## src/rtl/sumador_input_conditioner.sv

```systemverilog
// Input conditioner for the switch/button adder: synchronises and debounces
// the buttons into state-gated pulses, captures operands, holds curr_st.

module sumador_debounce #(
    parameter int CYCLES = 16
) (
    input  logic clk,
    input  logic reset,
    input  logic raw,
    input  logic gate,
    output logic pulse
);
    localparam int CW = (CYCLES > 2) ? $clog2(CYCLES) : 1;
    localparam logic [CW-1:0] LAST = CW'(CYCLES - 1);

    logic          s1;
    logic          s2;
    logic          stable;
    logic [CW-1:0] cnt;
    logic          accept;

    assign accept = (s2 != stable) && (cnt == LAST);

    always_ff @(posedge clk) begin
        if (reset) begin
            s1     <= 1'b0;
            s2     <= 1'b0;
            stable <= 1'b0;
            cnt    <= '0;
            pulse  <= 1'b0;
        end else begin
            s1 <= raw;
            s2 <= s1;
            if (s2 == stable) begin
                cnt <= '0;
            end else if (accept) begin
                stable <= s2;
                cnt    <= '0;
            end else begin
                cnt <= cnt + CW'(1);
            end
            // Only rising acceptances pulse; a closed gate drops the press.
            pulse <= accept && s2 && !stable && gate;
        end
    end
endmodule

module sumador_input_conditioner #(
    parameter int DEBOUNCE_CYCLES = 16
) (
    input  logic       clk,
    input  logic       reset,
    input  logic       btn_enter1,
    input  logic       btn_enter2,
    input  logic       btn_clear,
    input  logic [2:0] sw_num1,
    input  logic [2:0] sw_num2,
    input  logic [1:0] next_st,
    output logic [1:0] curr_st,
    output logic [2:0] num1,
    output logic [2:0] num2,
    output logic       enter1,
    output logic       enter2,
    output logic       clear
);
    typedef enum logic [1:0] {
        STORE_NUM1 = 2'b00,
        STORE_NUM2 = 2'b01,
        ADD        = 2'b10,
        HALT       = 2'b11
    } st_e;

    logic [5:0] sw_s1;
    logic [5:0] sw_s2;
    logic       gate1;
    logic       gate2;
    logic       gate_clr;

    assign gate1    = (curr_st == STORE_NUM1);
    assign gate2    = (curr_st == STORE_NUM2);
    assign gate_clr = (curr_st == HALT);

    // curr_st is passed through untouched; legality is the sequencer's job.
    always_ff @(posedge clk) begin
        if (reset) begin
            sw_s1   <= '0;
            sw_s2   <= '0;
            num1    <= '0;
            num2    <= '0;
            curr_st <= STORE_NUM1;
        end else begin
            sw_s1 <= {sw_num2, sw_num1};
            sw_s2 <= sw_s1;
            if (gate1) begin
                num1 <= sw_s2[2:0];
            end
            if (gate2) begin
                num2 <= sw_s2[5:3];
            end
            curr_st <= next_st;
        end
    end

    sumador_debounce #(
        .CYCLES(DEBOUNCE_CYCLES)
    ) u_enter1 (
        .clk  (clk),
        .reset(reset),
        .raw  (btn_enter1),
        .gate (gate1),
        .pulse(enter1)
    );

    sumador_debounce #(
        .CYCLES(DEBOUNCE_CYCLES)
    ) u_enter2 (
        .clk  (clk),
        .reset(reset),
        .raw  (btn_enter2),
        .gate (gate2),
        .pulse(enter2)
    );

    sumador_debounce #(
        .CYCLES(DEBOUNCE_CYCLES)
    ) u_clear (
        .clk  (clk),
        .reset(reset),
        .raw  (btn_clear),
        .gate (gate_clr),
        .pulse(clear)
    );
endmodule

```

## config.mk

```make
export PLATFORM = ihp-sg13g2
export DESIGN_NAME = sumador_input_conditioner
export DESIGN_NICKNAME = d
export VERILOG_FILES = /design/src/rtl/sumador_input_conditioner.sv
export SDC_FILE = /design/constraint.sdc
export NUM_CORES = 1
export LEC_CHECK = 0
export BUFFER_PORTS_ARGS = -buffer_cell sg13g2_buf_2
export CAP_MARGIN = 15
export CORE_MARGIN = 35
export CORE_UTILIZATION = 50
export CTS_CLUSTER_DIAMETER = 50
export CTS_CLUSTER_SIZE = 6
export DETAILED_ROUTE_END_ITERATION = 10
export HOLD_SLACK_MARGIN = 0.08
export PLACE_DENSITY = 0.77
export SLEW_MARGIN = 40
export SYNTH_ARGS = -nofsm -noshare
export SYNTH_HDL_FRONTEND = slang
export SYNTH_SLANG_ARGS = --single-unit
```

## constraint.sdc

```tcl
create_clock -name clk -period 0.8 [get_ports clk]
set_input_delay 0.12 -clock clk [delete_from_list [all_inputs] [get_ports clk]]
set_output_delay 0.12 -clock clk [all_outputs]
set_load 0.03 [all_outputs]
```

After elaboration in Yosys (flattened, before gate mapping):

Cells that the tools add are included.

* bits of input ports: 13
* ROM bits: 0
* bits in writable memories: 0
* memories kept: 0
* register bits: 44
* bits in latches: 0

* div/mod/pow operators: 0
* multiplexer cells: 0
* add/subtract/negate cells: 3
* multiply operators: 0
* reduce and logical (&&, ||, !) cells: 22
* equality and inequality tests: 11
* magnitude comparators: 0
* shift-type cells: 0
* bitwise operators: 3

Operators with widths (count)
* 4-bit by 1-bit adder with 4-bit output, second input constant: 3
* 4-bit equality test, second input constant: 3
* 1-bit logical AND: 12
* 3-bit OR reduction: 3
* 2-bit AND reduction: 3
* 1-bit equality test: 3
* 1-bit zero test: 3
* 1-bit != test: 3
* 1-bit NOT: 3
* 2-bit by 1-bit equality test with 1-bit output, second input constant: 1
* 2-bit equality test, second input constant: 1
* 2-bit zero test: 1

Logic depth before layout (Yosys ltp):

Gate-level depths: netlist of the first run.

* word-level depth: 5
* depth in mapped cells: 4
* gate-level depth less buffers: 3

Hierarchy:

A second synthesis of the first run with hierarchy kept.

* cell total of the unflattened synthesis: 140
* area, all modules: 3193.3 um2

Modules (own cells, without submodules)
* sumador_debounce: times used 3, seq. area each 391.9 um2, area an instance 586.1 um2, cells each 27
* sumador_input_conditioner: times used 1, seq. area each 979.8 um2, area an instance 1435.2 um2, cells each 59

Least setup slack after synthesis of the first run:

No wires, ideal clock.

* path kind: register -> register
* start: register curr_st[0]
* end: register u_enter2.pulse
* data arrival time: 0.657 ns
* path slack: 0.011 ns
* library setup time: 0.132 ns
* path buffers: 0
* cell stages (with the launch flop): 4
* data required time: 0.668 ns
* cell sequence: dfrbpq_1 -> nor2b_2 -> nand3_1 -> nor3_1

* cells in the longest elaborated chain, start to end: 2

RTL lines
* start: declaration: line 59 `output logic [1:0] curr_st,`
* start signal: assignment: line 100 `curr_st <= next_st;`
* 2-bit by 1-bit equality test with 1-bit output: line 80 `assign gate2 = (curr_st == STORE_NUM2);`
* 1-bit logical AND: line 43 `pulse <= accept && s2 && !stable && gate;`
* end signal: assignment: line 43
* end: declaration: line 11 `output logic pulse`

No other way between the ends.
A chain may end at the register's enable or synchronous reset.

Worst setup path after layout of the first run:

* start: register u_clear.cnt[2]
* end: register u_clear.stable

* cells in the longest elaborated chain, start to end: 3

RTL lines
* start: declaration: line 19 `logic [CW-1:0] cnt;`
* start signal: assignment: line 40 `cnt <= cnt + CW'(1);`
* 4-bit equality test: line 22 `assign accept = (s2 != stable) && (cnt == LAST);`
* 1-bit logical AND: line 22
* 2-bit AND reduction (no source line)
* end signal: assignment: line 28 `stable <= 1'b0;`
* end signal: assignment: line 37 `stable <= s2;`
* end: declaration: line 18 `logic stable;`

No other way between the ends.

==> results of run 1 <==
## area by class of cell
| cell class | count | share of cell area |
|---|---|---|
| Sequential cell | 44 | 0.534 |
| Multi-Input combinational cell | 88 | 0.213 |
| Timing Repair Buffer | 47 | 0.135 |
| Tie cell | 44 | 0.0789 |
| Clock buffer | 9 | 0.0323 |
| Clock inverter | 4 | 0.00538 |
| Inverter | 1 | 0.00179 |
## worst max-delay path: stages (launching register included)
cell and delay [ps]:
dfrbpq_1 210, nand4_1 170, mux2_1 170, and2_1 80
## placed cells by master, fill, tap and decap left out
cell	n
tiehi	44
dfrbpq_1	41
buf_2	22
nor2b_1	20
nor2_1	13
dlygate4sd3_1	13
nand2_1	12
buf_4	11
xor2_1	9
buf_1	8
a21oi_1	6
nand4_1	4
nand3_1	4
inv_1	4
mux2_1	3
and2_1	3
nor3_1	3
nand2b_1	3
xnor2_1	3
o21ai_1	3
dfrbpq_2	3
buf_8	2
inv_2	1
nand3b_1	1
nor2b_2	1
## per-stage QoR
| stage | hold WS, ps | cell area (sq um) |
|---|---|---|
| 2_1_floorplan | 210 | 3370 |
| 3_3_place_gp | 247 | 3620 |
| 3_5_place_dp | 252 | 3620 |
| 4_1_cts | 160 | 4030 |
| 5_1_grt | 172 | 4050 |
| 6_report | 160 | 4050 |
## state kept, by name (all words and copies together) (netlist names), 2 cells and up
register and cells:
num1 3, sw_s2 6, u_enter1.cnt 4, curr_st 2
sw_s1 6, num2 3, u_clear.cnt 4, u_enter2.cnt 4
## report_power, final
group / total (mW) / switching, mW / internal, mW
clock network: 0.889 / 0.460 / 0.428
logic: 0.191 / 0.0877 / 0.103
registers: 3.04 / 0.0150 / 3.03
## path summary, 6_finish.rpt
path | to | slack (ps) | cells after the start | startpoint
setup / recovery | u_clear.stable$_SDFFE_PP0P_ | 50 | 3 | u_clear.cnt[2]$_SDFF_PP0_
hold / removal | u_enter1.pulse$_SDFF_PP0_ | 160 | 3 | reset
setup reg to reg | u_clear.stable$_SDFFE_PP0P_ | 50 | 3 | u_clear.cnt[2]$_SDFF_PP0_
hold reg to reg | u_enter2.s2$_SDFF_PP0_ | 260 | 1 | u_enter2.s1$_SDFF_PP0_
## what timing repair did
| item | CTS | global route |
|---|---|---|
| pin swaps | 0 | 1 |
| endpoints found under the hold margin | 12 | 0 |
| gates resized for setup | 6 | 4 |
| setup buffers | 0 | 1 |
| hold buffers | 13 | 0 |
| setup endpoints to repair | 2 | 5 |
## routing by layer
layer   track usage  vias up
Metal4            0        0
Metal5            0        -
Metal2       0.0771      461
Metal1            -      634
Metal3       0.0482        3
## kinds of logic (layout without fill, tap and decap cells)
kind of cell	Yosys count	in the layout	share of synthesized area
AND/OR/NAND/NOR	64	64	0.180
flip-flops	44	44	0.705
XOR/XNOR	12	12	0.0569
AO/OA/AOI/OAI	9	9	0.0267
buffers and inverters	4	61	0.0119
multiplexers	3	3	0.0178
other	1	44	0.00237
==> run_results.csv, run 1 <==
group,metric,value,unit
global_route,grt_max_degree,9,
die,die-area,22000,sq um
cts,htree_levels,3,
synthesis,synth-main-ff-cell,"dfrbpq_1",
cts,cts_buffer_depth,2,
placement,place_inst,210,
placement,gp_congestion,0.514,
cells_and_area,area_growth,32.3,%
detailed_routing,ant_nets,0,
critical_path,endpoint_kind,"flop",
cells_and_area,layout-drive-gt1-share,0.169,
detailed_routing,vias_per_cell,4.63,
timing,maxSlewHeadroom,0.940,
synthesis,synth-seq-area-share,0.705,
critical_path,critPathMaxFanout,3,
timing,worst_pin_slew,151,ps
timing,setup_ws,53.4,ps
power,cellLeakagePower,120,nW
die,core.rowCount,19,
cells_and_area,regArea,2160,sq um
detailed_routing,route.top_layer_used,"Metal4",
die,core_area,5580,sq um
placement,hpwlAfterDp,3490,um
timing,rsz0062_at_grt,"false",
synthesis,yosys.area.top_type,"dfrbpq_1",
cells_and_area,multi_input_area,860,sq um
outcome,status,"complete, no violations",
global_route,grt_pass1_wl,7340,um
global_route,grt-ovfl-total,0,
detailed_routing,routed_wl,4770,um
die,nWellTaps,0,
timing,finalHoldViolCount,0,
cells_and_area,fill_cells,248,
hold_path,hp-class,"in2reg",
synthesis,yosysMostFrequentCell,"dfrbpq_1",
cts,cts_made_buffers,9,
die,die_w,148,um
synthesis,ys_types,20,
timing,drv_slew,0,
cells_and_area,finalNetCount,248,
cts,cts_tree,"built",
critical_path,path_class,"reg2reg",
synthesis,yosys_warnings,1,
detailed_routing,wl_metal2,2710,um
placement,preCtsSetupSlack,63.3,ps
global_route,grt_pass1_vias,1177,
power,total_power,4.12,mW
synthesis,yosys-top-cells-area,"dfrbpq_1 (70%), nor2b_1 (5.9%), xor2_1 (4.3%)",
detailed_routing,wl_metal4,5,um
die,start_util,0.548,
global_route,grtUsageTotal,0.0306,
cts,cts.sinks,44,
detailed_routing,wl_metal3,2050,um
timing,period_needed,747,ps
synthesis,synth_seq_cells,44,
timing,final.setup_skew,3.16,ps
synthesis,syn_avg_cell_area,22.3,sq um
power,power.density,1020,nW/um^2
cts,insertion_delay,220,ps
global_route,antenna_found_initial,0,
critical_path,critPathArrivalTime,850,ps
critical_path,cp.required,910,ps
detailed_routing,wire_per_inst,20.1,um
cells_and_area,antenna_cells,0,
detailed_routing,drc,0,
detailed_routing,firstDrtPassIters,3,
placement,io_buffers,23,
power,ir_drop,6.80,mV
cells_and_area,final_core_util,0.724,
detailed_routing,drtIter0Drc,43,
die,die_h,148,um
synthesis,syn_area,3060,sq um
cts,cts-root-buf,"buf_4",
synthesis,synth_commonest_cells,"dfrbpq_1 (44), nor2b_1 (20), nor2_1 (13), nand2_1 (12), xor2_1 (9)",
flow_run,maxCapViolCount,0,
timing,drv_fanout,0,
synthesis,yosysTopAreaCellShare,0.705,
critical_path,cp-start-kind,"flop",
timing,timing.final.crit_share,0.933,
synthesis,netlist_instances,137,
cells_and_area,stdcell_count,237,
detailed_routing,vias,1098,
timing,fin_setup_tns,0,ps
timing,max_freq,1340,MHz
timing,setup_viol_count_final,0,
cts,clk_pin_slew,40,ps
die,ios,24,
Power figures use the tool's default switching activity.
==> inputs of run 2 (changes only) <==
==> constraint.sdc (replaced) <==
create_clock -name clk -period 0.8 [get_ports clk]
set_input_delay 0.16 -clock clk [delete_from_list [all_inputs] [get_ports clk]]
set_output_delay 0.16 -clock clk [all_outputs]
set_load 0.03 [all_outputs]
==> run 2 against run 1 <==
Utilization fell by 0.26 points. Die area unchanged. Sequential cell count unchanged. Global-route usage is the same. Clock-buffer cell count stayed put. Non-clock buffer count fell by 1. Clock skew increased by 0.78 ps. Register-to-register slack worse by 20 ps. Final cell count decreased by 0.42%. Final area is 0.36% lower. Fmax shrank 2.7%.
==> run_results.csv, run 2 (synthesis results as in run 1) <==
group,metric,value,unit
timing,fin_setup_tns,0,ps
cells_and_area,antenna_cells,0,
critical_path,cp-endpoint,"u_clear.stable$_SDFFE_PP0P_",
detailed_routing,firstDrtPassIters,4,
placement,hpwlAfterDp,3660,um
placement,io_buffers,23,
cells_and_area,fill_cells,255,
critical_path,crit-reg2reg-launch,"u_clear.cnt[2]$_SDFF_PP0_",
global_route,metal2_usage,0.0769,
critical_path,crit_family,"simple AND/OR/NAND/NOR gates",
cts,cts.sinks,44,
cts,cts_tree,"built",
critical_path,r2r_end,"u_clear.stable$_SDFFE_PP0P_",
global_route,grtUsagemetal4,0,
cts,cts_buffer_depth,2,
timing,final.setup_skew,3.94,ps
global_route,grt_pass1_wl,7260,um
cts,cts_made_buffers,9,
critical_path,worstPathCellList,"nand4_1, mux2_1, and2_1",
flow_run,maxCapViolCount,0,
die,start_util,0.548,
power,switching_share,0.138,
critical_path,reg2reg_depth,3,
critical_path,critPathArrivalTime,880,ps
critical_path,ff2ff_setup_slack,30,ps
global_route,grt_pass1_vias,1091,
detailed_routing,drtIter0Drc,41,
critical_path,crit_buf_inv,0,
cts,insertion_delay,220,ps
die,core_area,5580,sq um
detailed_routing,vias_per_cell,4.61,
detailed_routing,drc,0,
critical_path,endpoint_kind,"flop",
timing,setup_viol_count_final,0,
power,total_power,4.13,mW
global_route,grt-ovfl-total,0,
critical_path,critPathMaxFanout,3,
critical_path,worst-path-stages,3,
global_route,grt-busiest-layer,"Metal2",
cells_and_area,layout-drive-gt1-share,0.174,
cts,htree_levels,3,
power,comb_power_share,0.047,
cells_and_area,regArea,2160,sq um
power,ir_drop,6.19,mV
power,cellLeakagePower,121,nW
global_route,grt_use_metal3,0.0483,
timing,period_needed,767,ps
cts,clk_pin_slew,40,ps
die,ios,24,
timing,timing.final.crit_share,0.959,
detailed_routing,routed_wl,4920,um
detailed_routing,vias,1089,
cells_and_area,largestRegisters,"sw_s1 (6), sw_s2 (6)",
die,die-area,22000,sq um
die,core.rowCount,19,
detailed_routing,wire_per_inst,20.9,um
timing,drv_slew,0,
hold_path,hp-class,"in2reg",
global_route,grt_max_degree,9,
die,nWellTaps,0,
global_route,grtUsageTotal,0.0306,
placement,gp_congestion,0.515,
timing,drv_fanout,0,
global_route,antenna_found_initial,0,
hold_path,min_from,"btn_enter1",
cells_and_area,area_growth,31.8,%
outcome,status,"complete, no violations",
critical_path,cp-start-kind,"flop",
power,internal-power,3.56,mW
timing,max_freq,1300,MHz
cells_and_area,finalNetCount,247,
cells_and_area,layout_common_cells,"tiehi (44), dfrbpq_1 (41), buf_2 (23)",
timing,rsz0062_at_grt,"false",
critical_path,cp_slowest_stage_delay,220,ps
critical_path,crit_start,"u_clear.cnt[2]$_SDFF_PP0_",
timing,finalHoldViolCount,0,
detailed_routing,ant_nets,0,
power,power.density,1020,nW/um^2
timing,worst_pin_slew,159,ps
cells_and_area,multi_input_area,860,sq um
timing,maxSlewHeadroom,0.937,
critical_path,cp.required,910,ps
power,net-switching-power,0.568,mW
die,die_h,148,um
critical_path,cp_slowest_cell,"dfrbpq_1",
power,power_frac_seq,0.738,
die,die_w,148,um
cells_and_area,final_common_cell,"tiehi",
cts,cts-root-buf,"buf_4",
critical_path,path_class,"reg2reg",
power,power_frac_clock,0.215,
run 2: through the flow:
step | hold WS, ps | area (sq um) | instances | utilization | setup WS (ps)
floorplan | 246 | 3370 | 180 | - | 10.6
global placement | 249 | 3630 | 210 | 0.649 | 84.9
detailed placement | 249 | 3630 | 210 | 0.649 | 47.8
CTS | 80.9 | 3940 | 230 | 0.705 | 3.68
global route | 80.0 | 4030 | 236 | 0.722 | 0.543
finish | 93.5 | 4030 | 236 | 0.722 | 33.0
run 2: cell type report:
type / instances / area share
clock buffers: 9 / 0.0324
clock inverters: 4 / 0.00540
inverters: 1 / 0.00180
multi-input cells: 88 / 0.213
flip-flops and latches: 44 / 0.536
tie cells: 44 / 0.0792
repair buffers: 46 / 0.132
run 2: worst reg2reg max path: cells and delay by family (launching register included):
family	cells	stage delay, ps
flip-flops	1	220
multiplexers	1	170
AND/OR/NAND/NOR	2	260
run 2: worst min-delay path by stage:
stage,to,slack [ps],cells past startpoint
floorplan,sw_s2[0]$_SDFF_PP0_,250,1
global placement,sw_s2[4]$_SDFF_PP0_,250,1
detailed placement,sw_s2[0]$_SDFF_PP0_,250,1
CTS,sw_s1[2]$_SDFF_PP0_,80,2
global route,u_enter1.s1$_SDFF_PP0_,80,2
finish,u_enter1.s1$_SDFF_PP0_,90,2
run 2: repair_timing:
action / in CTS / in global routing
pin swaps: 0 / 2
setup buffers: 0 / 3
hold endpoints to repair: 7 / 3
resized for setup: 8 / 3
hold buffers: 7 / 3
endpoints found under the setup margin: 2 / 5
run 2: power groups by stage:
stage / clock network (mW) / logic (mW) / registers [mW]
after floorplan: 0 / 0.0771 / 3.09
after global placement: 0 / 0.135 / 3.08
after detailed placement: 0 / 0.139 / 3.08
after CTS: 0.918 / 0.170 / 3.04
after global routing: 0.991 / 0.211 / 3.04
final: 0.889 / 0.193 / 3.04
run 2: metal layers:
layer	part of all wire	vias to the layer above	routed length, um
Metal5	0.0014	-	7
Metal4	0.0089	2	44
Metal3	0.39	18	1930
Metal2	0.60	435	2940
Metal1	-	634	-
==> inputs of run 3 (changes only) <==
CTS_BUF_LIST = sg13g2_buf_8   (was default)
==> run 3 against run 2 <==
Total power up 11%. Critical path depth stayed put. Fmax down 1.3%. Clock power rose by 54%. Global-route usage about the same. Clock-buffer cell count unchanged. Via count down 4.1%. Final cell count is 4.2% lower. Critical endpoint unchanged. Sequential share of layout area up 1.3 points. Clock skew shrank 1.5 ps. Critical path type unchanged. Largest cell class unchanged. Setup slack got worse by 9.8 ps.
==> run_results.csv, run 3 (synthesis results as in run 1) <==
group,metric,value,unit
critical_path,cp_slowest_stage_delay,230,ps
global_route,grt_max_degree,9,
cells_and_area,area_growth,28.4,%
die,nWellTaps,0,
timing,timing.final.crit_share,0.971,
detailed_routing,ant_nets,0,
cts,htree_levels,3,
outcome,status,"complete, no violations",
critical_path,ff2ff_setup_slack,20,ps
power,switching_share,0.138,
cells_and_area,final_common_cell,"tiehi",
cells_and_area,fill_cells,270,
timing,maxSlewHeadroom,0.931,
global_route,grt_pass1_wl,7090,um
cells_and_area,layout_common_cells,"tiehi (44), dfrbpq_1 (43), buf_2 (23)",
cells_and_area,stdcell_area,3930,sq um
die,die_w,148,um
placement,hpwlAfterDp,3660,um
cells_and_area,antenna_cells,0,
detailed_routing,routed_wl,4750,um
die,die-area,22000,sq um
power,power_frac_clock,0.300,
critical_path,crit_buf_inv,0,
cts,cts_made_buffers,9,
placement,io_buffers,23,
cells_and_area,regArea,2160,sq um
power,ir_drop,8.47,mV
critical_path,critPathArrivalTime,830,ps
power,comb_power_share,0.034,
power,power_frac_seq,0.666,
power,internal-power,3.95,mW
detailed_routing,wire_per_inst,21.0,um
die,core_area,5580,sq um
global_route,grtUsageTotal,0.0304,
timing,setup_viol_count_final,0,
power,cellLeakagePower,123,nW
cells_and_area,multi_input_area,860,sq um
cts,cts_buffer_depth,2,
cells_and_area,finalNetCount,237,
global_route,antenna_found_initial,0,
timing,setup_ws,23.1,ps
placement,placed_area,3630,sq um
die,ios,24,
timing,final.setup_skew,2.41,ps
timing,max_freq,1290,MHz
cells_and_area,layout-drive-gt1-share,0.173,
detailed_routing,firstDrtPassIters,4,
cts,insertion_delay,170,ps
die,start_util,0.548,
power,total_power,4.58,mW
cts,cts_tree,"built",
timing,finalHoldViolCount,0,
detailed_routing,vias,1044,
cts,clk_pin_slew,30,ps
critical_path,crit_family,"simple AND/OR/NAND/NOR gates",
power,net-switching-power,0.632,mW
detailed_routing,drtIter0Drc,64,
cts,cts.sinks,44,
detailed_routing,vias_per_cell,4.62,
critical_path,cp_slowest_cell,"dfrbpq_1",
die,core.rowCount,19,
detailed_routing,drc,0,
hold_path,hp-class,"in2reg",
critical_path,endpoint_kind,"flop",
global_route,grt-ovfl-total,0,
cells_and_area,largestRegisters,"sw_s1 (6), sw_s2 (6)",
timing,period_needed,777,ps
placement,preCtsSetupSlack,47.8,ps
placement,gp_congestion,0.515,
timing,worst_pin_slew,173,ps
flow_run,maxCapViolCount,0,
timing,hold_ws,141,ps
die,die_h,148,um
timing,drv_slew,0,
power,power.density,1170,nW/um^2
critical_path,cp-start-kind,"flop",
critical_path,cp.required,850,ps
critical_path,worstPathCellList,"nand4_1, mux2_1, and2_1",
critical_path,path_class,"reg2reg",
cts,cts-root-buf,"buf_8",
critical_path,critPathMaxFanout,5,
global_route,grt_pass1_vias,1080,
timing,drv_fanout,0,
==> run 3: area by class of cell <==
| cell class | instances | area share |
|---|---|---|
| multi-input combinational | 88 | 0.219 |
| clock inverter | 4 | 0.00554 |
| timing repair buffer | 36 | 0.0891 |
| clock buffer | 9 | 0.0540 |
| sequential | 44 | 0.549 |
| tie | 44 | 0.0813 |
| inverter | 1 | 0.00185 |
==> run 3: final timing paths <==
kind                              from                           to  cells past startpoint
max          u_clear.cnt[0]$_SDFF_PP0_  u_clear.stable$_SDFFE_PP0P_                      3
min                         sw_num2[0]          sw_s1[3]$_SDFF_PP0_                      2
max reg2reg  u_clear.cnt[0]$_SDFF_PP0_  u_clear.stable$_SDFFE_PP0P_                      3
min reg2reg     u_enter1.s1$_SDFF_PP0_       u_enter1.s2$_SDFF_PP0_                      1
==> run 3: power groups by stage <==
stage | clock network (mW) | registers [mW] | logic, mW
after floorplan | 0 | 3.09 | 0.0771
after global placement | 0 | 3.08 | 0.135
after global routing | 1.48 | 3.05 | 0.174
after CTS | 1.40 | 3.05 | 0.143
final | 1.37 | 3.05 | 0.155
after detailed placement | 0 | 3.08 | 0.139
==> run 3: layer usage <==
layer | vias up | GRT usage | wire length [um]
Metal1 | 616 | - | -
Metal2 | 407 | 0.0771 | 2730
Metal3 | 21 | 0.0472 | 1910
Metal4 | 0 | 0.000606 | 114
Metal5 | - | 0 | 0
==> run 3: metrics by stage <==
step	setup TNS, ps	utilization	cells
floorplan	0	-	180
global placement	0	0.649	210
detailed placement	0	0.649	210
CTS	0	0.694	223
global route	-7.37	0.703	226
finish	0	0.703	226
==> run 3: timing repair <==
item                                    4_1_cts  5_1_grt
pin swaps                                     0        1
hold buffers                                  0        0
endpoints found under the hold margin         0        0
setup buffers                                 0        3
gates resized for setup                       4        3
endpoints found under the setup margin        2        4
gates cloned                                  0        0
